$ cat src/rtl/usb3_fifo_rd_ctrl.sv
// usb3_fifo_rd_ctrl: synchronous-slave-FIFO burst reader for the USB3 bridge.
// Rev 1.0 - initial release.
`timescale 1ns/1ps
`default_nettype none

module usb3_fifo_rd_ctrl #(
  parameter int         BURST_LEN = 256,
  parameter int         RD_LAT    = 2,
  parameter logic [1:0] FIFO_ADDR = 2'b11,
  parameter int         GAP_CYC   = 4
) (
  input  logic        clk,
  input  logic        rst_n,
  input  logic        USB3_FLAGA,
  input  logic [31:0] USB3_DQ,
  input  logic        rd_en,
  output logic        USB3_SLCS_n,
  output logic        USB3_SLOE_n,
  output logic        USB3_SLRD_n,
  output logic [1:0]  USB3_A,
  output logic [31:0] data,
  output logic        data_valid,
  output logic [3:0]  usb_rd_state,
  output logic        burst_done
);

  // State encodings double as the published phase code where they coincide.
  localparam logic [3:0] S_IDLE   = 4'd0;
  localparam logic [3:0] S_SELECT = 4'd1;
  localparam logic [3:0] S_OE     = 4'd2;
  localparam logic [3:0] S_STROBE = 4'd3;
  localparam logic [3:0] S_TAIL   = 4'd7;
  localparam logic [3:0] S_DONE   = 4'd8;
  localparam logic [3:0] S_GAP    = 4'd9;

  localparam logic [8:0] STROBE_LAST = 9'(BURST_LEN - 1);
  localparam logic [8:0] TAIL_LAST   = 9'(RD_LAT);
  localparam logic [8:0] GAP_LAST    = 9'(GAP_CYC - 1);

  logic [3:0]        state_q, state_d;
  logic [8:0]        cnt_q, cnt_d;
  logic [RD_LAT-1:0] pipe_q, pipe_d;
  logic              slcs_n_q, sloe_n_q, slrd_n_q;
  logic [1:0]        addr_q;
  logic [31:0]       data_q;
  logic              valid_q, done_q;
  logic [3:0]        code_q, code_d;
  logic              capture;
  logic              sel_d, oe_d;

  assign capture = pipe_q[RD_LAT-1];

  generate
    if (RD_LAT == 1) begin : g_pipe_single
      assign pipe_d = ~slrd_n_q;
    end else begin : g_pipe_multi
      assign pipe_d = {pipe_q[RD_LAT-2:0], ~slrd_n_q};
    end
  endgenerate

  always_comb begin
    state_d = state_q;
    cnt_d   = cnt_q;
    case (state_q)
      S_IDLE: begin
        cnt_d = '0;
        if (USB3_FLAGA && rd_en) state_d = S_SELECT;
      end
      S_SELECT: state_d = S_OE;
      S_OE: begin
        state_d = S_STROBE;
        cnt_d   = '0;
      end
      S_STROBE: begin
        if (cnt_q == STROBE_LAST) begin
          state_d = S_TAIL;
          cnt_d   = '0;
        end else begin
          cnt_d = cnt_q + 9'd1;
        end
      end
      // TAIL runs RD_LAT+1 cycles so the last captured word is out before DONE.
      S_TAIL: begin
        if (cnt_q == TAIL_LAST) begin
          state_d = S_DONE;
          cnt_d   = '0;
        end else begin
          cnt_d = cnt_q + 9'd1;
        end
      end
      S_DONE: begin
        state_d = S_GAP;
        cnt_d   = '0;
      end
      S_GAP: begin
        if (cnt_q == GAP_LAST) begin
          state_d = S_IDLE;
          cnt_d   = '0;
        end else begin
          cnt_d = cnt_q + 9'd1;
        end
      end
      default: begin
        state_d = S_IDLE;
        cnt_d   = '0;
      end
    endcase
  end

  always_comb begin
    sel_d = (state_d == S_SELECT) || (state_d == S_OE) ||
            (state_d == S_STROBE) || (state_d == S_TAIL);
    oe_d  = (state_d == S_OE) || (state_d == S_STROBE) || (state_d == S_TAIL);
    case (state_d)
      S_SELECT: code_d = 4'd1;
      S_OE:     code_d = 4'd2;
      S_STROBE: code_d = capture ? 4'd6 : 4'd3;
      S_TAIL:   code_d = capture ? 4'd6 : 4'd7;
      S_DONE:   code_d = 4'd8;
      S_GAP:    code_d = 4'd9;
      default:  code_d = 4'd0;
    endcase
  end

  // Outputs are registered from the next state so each pin matches its phase.
  always_ff @(posedge clk or negedge rst_n) begin
    if (!rst_n) begin
      state_q  <= S_IDLE;
      cnt_q    <= '0;
      pipe_q   <= '0;
      slcs_n_q <= 1'b1;
      sloe_n_q <= 1'b1;
      slrd_n_q <= 1'b1;
      addr_q   <= 2'b00;
      data_q   <= '0;
      valid_q  <= 1'b0;
      done_q   <= 1'b0;
      code_q   <= 4'd0;
    end else begin
      state_q  <= state_d;
      cnt_q    <= cnt_d;
      pipe_q   <= pipe_d;
      slcs_n_q <= ~sel_d;
      sloe_n_q <= ~oe_d;
      slrd_n_q <= (state_d != S_STROBE);
      addr_q   <= sel_d ? FIFO_ADDR : 2'b00;
      valid_q  <= capture;
      if (capture) data_q <= USB3_DQ;
      done_q   <= (state_d == S_DONE);
      code_q   <= code_d;
    end
  end

  assign USB3_SLCS_n  = slcs_n_q;
  assign USB3_SLOE_n  = sloe_n_q;
  assign USB3_SLRD_n  = slrd_n_q;
  assign USB3_A       = addr_q;
  assign data         = data_q;
  assign data_valid   = valid_q;
  assign usb_rd_state = code_q;
  assign burst_done   = done_q;

endmodule

`default_nettype wire

$ cat config.mk
export PLATFORM = ihp-sg13g2
export DESIGN_NAME = usb3_fifo_rd_ctrl
export DESIGN_NICKNAME = d
export VERILOG_FILES = /design/src/rtl/usb3_fifo_rd_ctrl.sv
export SDC_FILE = /design/constraint.sdc
export NUM_CORES = 1
export LEC_CHECK = 0
export BUFFER_PORTS_ARGS = -buffer_cell sg13g2_buf_2
export CAP_MARGIN = 10
export CORE_MARGIN = 20
export CORE_UTILIZATION = 32
export CTS_BUF_LIST = sg13g2_buf_16
export CTS_CLUSTER_SIZE = 4
export DETAILED_ROUTE_END_ITERATION = 8
export SETUP_SLACK_MARGIN = 0.05
export SLEW_MARGIN = 20
export SYNTH_ARGS = -nofsm -noshare
export SYNTH_HDL_FRONTEND = slang
export SYNTH_SLANG_ARGS = --single-unit
$ cat constraint.sdc
create_clock -name clk -period 1.9 [get_ports clk]
set_input_delay 0.19 -clock clk [delete_from_list [all_inputs] [get_ports clk]]
set_output_delay 0.19 -clock clk [all_outputs]
set_load 0.01 [all_outputs]
### Word level (Yosys, flattened, before mapping)

Cells that the tools add are included.

* bitwise operators: 3
* eq/ne operators: 16
* reductions and logical operators: 7
* add/subtract/negate cells: 1
* multiplexer cells: 13

Operators with widths (count)
* 9-bit one-hot mux with 4 select lines: 1
* 4-bit one-hot mux with 7 select lines: 1
* 9-bit two-way mux: 3
* 4-bit one-hot mux with 6 select lines: 1
* 9-bit by 2-bit equality test with 1-bit output (second input constant): 2
* 4-bit by 2-bit equality test with 1-bit output (second input constant): 4
* 4-bit equality test (second input constant): 4
* 4-bit two-way mux: 4
* 9-bit by 1-bit adder with 9-bit output (second input constant): 1
* 9-bit by 8-bit equality test with 1-bit output (second input constant): 1
* 4-bit by 1-bit equality test with 1-bit output (second input constant): 2
* 4-bit by 3-bit equality test with 1-bit output (second input constant): 2
* 1-bit logical OR: 5
* 4-bit logical NOT: 1
* 4-bit by 2-bit inequality test with 1-bit output (second input constant): 1
* 3-bit two-way mux: 1
* 1-bit NOT: 3
* 2-bit two-way mux: 1
* 1-bit logical AND: 1
* 1-bit two-way mux: 1

* register bits: 58
* input port bits: 36
* output and inout port bits: 43
* logic and storage cells: 51

### Longest topological paths before layout

Gate-level depths: netlist of the first run.

* depth in word-level cells: 8
* gate-level depth with buffers: 6
* depth with buffers taken out: 4

### Worst setup path after synthesis of the first run

Ideal clock, no wire load.

* path kind: flip-flop to flip-flop
* start point: register usb_rd_state[3] (netlist name)
* end point: register cnt_q[6]
* data arrival time: 0.853 ns
* period minus slack after synthesis: 0.975 ns
* cell stages (with the launch flop): 6
* path slack: 0.925 ns
* cell sequence: dfrbpq_1 buf_4 nand2b_1 o21ai_1 nor4_1 mux2_1

RTL lines
* end signal: assignment: line 141 `cnt_q <= cnt_d;`
* end: declaration: line 41 `logic [8:0] cnt_q, cnt_d;`

### Worst setup path in the final report of the first run

* start point: register cnt_q[6]
* end point: register code_q[1] (netlist: usb_rd_state[1])

* longest elaborated chain between the ends: 5

RTL lines
* 9-bit by 2-bit equality test with 1-bit output (tied with other cells): line 96 `if (cnt_q == GAP_LAST) begin`
* 4-bit two-way mux (on tied branches): line 96, 75, 84
* 4-bit one-hot mux with 7 select lines (*): line 64 `case (state_q)`
* 4-bit equality test (tied with other cells): line 114 `case (state_d)`
* 4-bit one-hot mux with 6 select lines (*): line 114
* via code_d[1]: line 47 `logic [3:0] code_q, code_d;`
* end signal: assignment: line 150 `code_q <= code_d;`
* end: declaration: line 47

The timed path passes the listed nets; every way through them passes the cells marked *.
A chain may end at the register's enable or synchronous reset.

==> flow_metrics.py, run 1 <==
metrics = {
    "placement": {
        "post-place-ws_ns": 0.724,
        "post-dp-hpwl_mm": 6.67,
        "placed_cell_area_um2": 5000,
        "io_buffers": 78,
        "dp_cells": 276,
        "place_congestion": 0.522,
    },
    "global_route": {
        "grtUsageTotal": 0.0468,
        "grt_start_max_net_pins": 9,
        "grt_pass1_vias": 1842,
        "antenna_found_initial": 0,
        "grt-ovfl-total": 0,
        "grt_pass1_wl_mm": 12.5,
    },
    "sta": {
        "fin_crit_sh": 0.644,
        "drv_slew": 0,
        "relSlewSlack": 0.862,
        "hold_viol": 0,
        "drv_fanout": 0,
        "max_slew.worst_pin.slew_ns": 0.346,
        "setup_ws_ns": 0.677,
        "fmax_ghz": 0.818,
        "fin_crit_ns": 1.22,
        "setup_viol": 0,
        "clock_skew_ns": 0.00286,
        "setup_tns_ns": 0,
        "rsz0062_at_grt": "no",
    },
    "route": {
        "wl_metal2_mm": 3.98,
        "wl_metal3_mm": 4.16,
        "viasPerCell": 5.93,
        "ant_nets": 0,
        "drt-total-wl_mm": 8.27,
        "wire_per_inst_um": 28.9,
        "via_count": 1696,
        "drt-initial-drc-count": 108,
        "first_pass_iters": 4,
        "metal4_length_um": 129,
        "drc_errors": 0,
    },
    "finish": {
        "antenna_cells": 0,
        "syn2layout_area_growth_pct": 26.5,
        "final_area_um2": 5410,
        "finalNetCount": 323,
        "final_cells": 286,
        "drive_above_1_share": 0.325,
    },
    "setup_path": {
        "end_kind": "flip-flop",
        "cp_data_required_time_ns": 1.93,
        "regToRegSetupSlack_ns": 0.68,
        "worstSetupPathType": "flip-flop to flip-flop",
        "worstPathArrival_ns": 1.26,
        "crit_path_max_fanout": 6,
        "worstSetupStartpointType": "flip-flop",
    },
    "synth": {
        "yosysSeqAreaShare": 0.630,
        "yosysTopAreaCell": "dfrbpq_1",
        "ys_top_cells_by_area": "dfrbpq_1 63%, mux2_1 14%, o21ai_1 2.5%",
        "synth_warnings": 1,
        "netlist_area_um2": 4280,
        "synth_common_cells": "55 x dfrbpq_1, 34 x mux2_1, 13 x nor2_1",
        "synth_flop_cell": "dfrbpq_1",
        "postSynthAreaPerCell_um2": 22.2,
        "netlist_instances": 193,
        "ys_ff_latch": 55,
        "ys_types": 32,
        "yosysMostFrequentCell": "dfrbpq_1",
        "yosysTopAreaCellShare": 0.630,
        "synthesis.nets": 229,
    },
    "die": {
        "core_um2": 12600,
        "rows": 29,
        "dieArea_um2": 24200,
        "taps": 0,
        "num_io_pins": 79,
        "die_h_um": 156,
        "initial_core_util": 0.339,
        "dieWidth_um": 156,
    },
    "power_and_ir_drop": {
        "intPower_mw": 2.28,
        "power_mw": 2.65,
        "switching_share": 0.140,
        "sequentialPowerShare": 0.584,
        "power.net_switching_mw": 0.370,
        "p_leak_nw": 494,
        "pwr-share-comb": 0.036,
        "p_per_area_nw_per_um2": 489,
        "power_frac_clock": 0.381,
        "ir_drop_mv": 9.71,
    },
    "clocking": {
        "cts_resized": 0,
        "clock_sinks": 55,
        "path_clk_slew_ns": 0.02,
        "cts_tree": "built",
        "insertion_delay_ns": 0.16,
        "cts-htree-levels": 3,
        "cts_hold_buf": 0,
        "cts_setup_buffers": 0,
        "cts_made_buffers": 9,
        "cts_root_buffer": "buf_16",
        "cts_buffer_depth": 2,
    },
    "run_status": {
        "status": "complete, no violations",
    },
    "min_path": {
        "hold_path.class": "flip-flop to flip-flop",
    },
    "flow_run": {
        "drv_cap": 0,
    },
}
-- metal layers --
| layer | vias to the layer above | GRT usage | share of wire |
|---|---|---|---|
| Metal2 | 773 | 0.108 | 0.48 |
| Metal1 | 901 | - | - |
| Metal3 | 22 | 0.0808 | 0.50 |
| Metal5 | - | 0 | 0 |
| Metal4 | 0 | 0.00114 | 0.016 |
-- state kept, by name (all words and copies together) (netlist names) --
| name | flops |
|---|---|
| burst_done | 1 |
| usb_rd_state | 4 |
| USB3_SLOE_n | 1 |
| data_valid | 1 |
| cnt_q | 9 |
| state_q | 2 |
| pipe_q | 2 |
| USB3_A | 1 |
| USB3_SLRD_n | 1 |
| data | 32 |
| USB3_SLCS_n | 1 |
-- cell families after synthesis --
| group | Yosys count | share of synthesized area |
|---|---|---|
| compound gates | 23 | 0.0530 |
| xor+xnor | 3 | 0.0102 |
| buf+inv | 22 | 0.0382 |
| flops | 55 | 0.630 |
| mux | 34 | 0.144 |
| simple gates | 56 | 0.125 |
-- metrics by stage --
stage | utilization | hold slack (ns)
4_1_cts | 0.429 | 0.198
5_1_grt | 0.429 | 0.202
3_5_place_dp | 0.396 | 0.194
2_1_floorplan | - | 0.184
3_3_place_gp | 0.396 | 0.188
6_report | 0.429 | 0.197
-- cell type report --
cell class	count	area [µm²]
clock buffer	9	408
sequential	55	2690
inverter	11	59.9
fill	731	7210
multi-input combinational	116	1420
timing repair buffer	94	824
clock inverter	1	5.44
-- power by group through the flow --
stage                     Sequential, mW  Clock [mW]  Combinational [mW]
final                               1.55        1.01              0.0948
after global routing                1.55        1.06               0.104
after CTS                           1.55        1.02              0.0975
after detailed placement            1.56           0              0.0962
after global placement              1.55           0              0.0956
after floorplan                     1.56           0              0.0170
-- worst max-delay path, cell delays in order (launching register included) --
cell and delay, ns:
dfrbpq_1 0.22, nor4_2 0.32, nand4_1 0.30, a21oi_2 0.17, o21ai_1 0.08
-- layout by cell type, fill, tap and decap left out, types with 6 or more instances in the layout --
cell       n
nor2_1    13
buf_2     78
buf_16     9
o21ai_1   12
mux2_1    34
a21oi_1    6
dfrbpq_1  55
nand2_1    7
inv_1     12
nand3_1    6
nand4_1    7
buf_1     16
-- final timing paths --
path	start	end	depth (start not counted)
max	cnt_q[6]	usb_rd_state[1]	4
min	pipe_q[0]	pipe_q[1]	0
max reg2reg	cnt_q[6]	usb_rd_state[1]	4
min reg2reg	pipe_q[0]	pipe_q[1]	0
max in group asynchronous	rst_n	data[26]	3
min in group asynchronous	rst_n	data[23]	1
(Power assumes the default switching activity.)
==> run 2, diff against run 1 <==
==> constraint.sdc (replaced) <==
create_clock -name clk -period 1 [get_ports clk]
set_input_delay 0.1 -clock clk [delete_from_list [all_inputs] [get_ports clk]]
set_output_delay 0.1 -clock clk [all_outputs]
set_load 0.01 [all_outputs]
==> flow_metrics.py, run 2 (synthesis results as in run 1) <==
metrics = {
    "run_status": {
        "status": "complete, no violations",
    },
    "finish": {
        "finalNetCount": 354,
        "fin_util": 0.455,
        "drive_above_1_share": 0.391,
        "fillers": 723,
        "mostFrequentLayoutCell": "buf_2",
        "largest_reg_flops": 32,
        "syn2layout_area_growth_pct": 34.4,
        "final_cells": 317,
        "antenna_cells": 0,
        "layout_common_cells": "93 x buf_2, 47 x dfrbpq_1, 34 x mux2_1",
    },
    "route": {
        "drt-initial-drc-count": 132,
        "ant_nets": 0,
        "drt-total-wl_mm": 8.65,
        "wire_per_inst_um": 27.3,
        "viasPerCell": 5.81,
        "via_count": 1842,
        "drc_errors": 0,
        "first_pass_iters": 4,
    },
    "placement": {
        "post-dp-hpwl_mm": 6.66,
        "io_buffers": 78,
        "dp_cells": 297,
        "place_congestion": 0.534,
    },
    "setup_path": {
        "worstSetupStartpointType": "flip-flop",
        "regToRegSetupSlack_ns": 0.0003,
        "reg2regPathDepth": 6,
        "crit_path_max_incr_delay_ns": 0.19,
        "crit_path_frequent_cell": "buf_2",
        "path_delay_family": "simple AND/OR/NAND/NOR gates",
        "end_kind": "flip-flop",
        "path_buf_inv": 2,
        "cp_data_required_time_ns": 1.03,
        "r2r_start": "cnt_q[2]",
        "crit_path_max_fanout": 4,
        "cp_slowest_cell": "dfrbpq_2",
        "reg2reg_to": "cnt_q[4]",
        "worstSetupPathType": "flip-flop to flip-flop",
        "worstPathArrival_ns": 1.03,
        "cp_cell_sequence": "and3_1, o21ai_1, buf_2, buf_2, nand3b_1, a21oi_1",
    },
    "clocking": {
        "path_clk_slew_ns": 0.02,
        "cts_root_buffer": "buf_16",
        "clock_sinks": 55,
        "cts_tree": "built",
        "insertion_delay_ns": 0.16,
        "cts-htree-levels": 3,
        "cts_made_buffers": 9,
        "cts_buffer_depth": 2,
    },
    "min_path": {
        "worst_hold_path.endpoint": "data[28]",
        "hold_path.class": "input port to flip-flop",
        "hold_depth": 2,
        "hold_start": "USB3_DQ[28]",
    },
    "global_route": {
        "grtUsageTotal": 0.0473,
        "grt_pass1_vias": 1889,
        "grt_start_max_net_pins": 9,
        "grt_pass1_wl_mm": 12.7,
        "antenna_found_initial": 0,
        "grt-ovfl-total": 0,
    },
    "die": {
        "dieWidth_um": 156,
        "taps": 0,
        "rows": 29,
        "initial_core_util": 0.339,
        "dieArea_um2": 24200,
        "die_h_um": 156,
        "num_io_pins": 79,
        "core_um2": 12600,
    },
    "sta": {
        "hold_viol": 0,
        "drv_fanout": 0,
        "setup_viol": 0,
        "drv_slew": 0,
        "fin_crit_sh": 1.00,
        "relSlewSlack": 0.915,
        "clock_skew_ns": 0.00305,
        "max_slew.worst_pin.slew_ns": 0.213,
        "rsz0062_at_grt": "yes",
        "fmax_ghz": 1.00,
        "hold_slack_ns": 0.127,
        "fin_crit_ns": 1.00,
    },
    "power_and_ir_drop": {
        "sequentialPowerShare": 0.583,
        "ir_drop_mv": 6.24,
        "power_frac_clock": 0.381,
        "p_leak_nw": 475,
        "intPower_mw": 4.34,
        "p_per_area_nw_per_um2": 879,
        "switching_share": 0.141,
        "pwr-share-comb": 0.036,
        "power.net_switching_mw": 0.715,
    },
    "flow_run": {
        "drv_cap": 0,
    },
}
run 2: changes by cell type in the layout (fill, tap and decap cells not counted), moves of 8 or more:
cell / before / now
dfrbpq_1: 55 / 47
dfrbpq_2: 0 / 8
buf_1: 16 / 29
buf_2: 78 / 93
run 2: per-stage QoR:
stage / power, mW / setup slack (ns) / area (µm²) / TNS [ns]
after detailed placement: 3.14 / 0.0376 / 5200 / 0
after floorplan: 3.00 / 0.0252 / 4290 / 0
after global routing: 5.19 / -0.0492 / 5750 / -0.0579
final: 5.05 / 0.000264 / 5750 / 0
after CTS: 5.09 / 0.0525 / 5620 / 0
after global placement: 3.14 / 0.0313 / 5200 / 0
run 2: per-layer routing:
| metal | GRT usage | up-vias | routed length, µm |
|---|---|---|---|
| Metal4 | 0 | 0 | 140 |
| Metal5 | 0 | - | 0 |
| Metal2 | 0.114 | 842 | 4340 |
| Metal3 | 0.0789 | 35 | 4170 |
| Metal1 | - | 965 | - |
run 2: layout make-up:
type | instances | area, µm² | share of cell area
clock buffer | 9 | 408 | 0.0710
clock inverter | 1 | 5.44 | 0.000946
inverter | 11 | 59.9 | 0.0104
multi-input combinational | 116 | 1450 | 0.253
sequential | 55 | 2710 | 0.471
timing repair buffer | 125 | 1120 | 0.194
run 2: worst max-delay path by stage:
stage	from	end	slack, ns	depth (start not counted)
2_1_floorplan	state_q[2]	cnt_q[5]	0.03	5
3_3_place_gp	usb_rd_state[3]	usb_rd_state[0]	0.03	5
3_5_place_dp	cnt_q[2]	cnt_q[5]	0.04	5
4_1_cts	cnt_q[3]	cnt_q[8]	0.05	4
5_1_grt	cnt_q[2]	cnt_q[4]	-0.05	6
6_report	cnt_q[2]	cnt_q[4]	0.0003	6
run 2: timing repair:
item,CTS,global route
setup buffers,0,10
hold buffers,0,0
pin swaps,1,9
setup endpoints to repair,3,16
resized for setup,3,17
run 2: power groups by stage:
stage | Clock [mW] | Combinational [mW] | Sequential, mW
after floorplan | 0 | 0.0322 | 2.97
after global placement | 0 | 0.186 | 2.95
after detailed placement | 0 | 0.188 | 2.96
after CTS | 1.96 | 0.190 | 2.94
after global routing | 2.04 | 0.202 | 2.95
final | 1.93 | 0.184 | 2.95
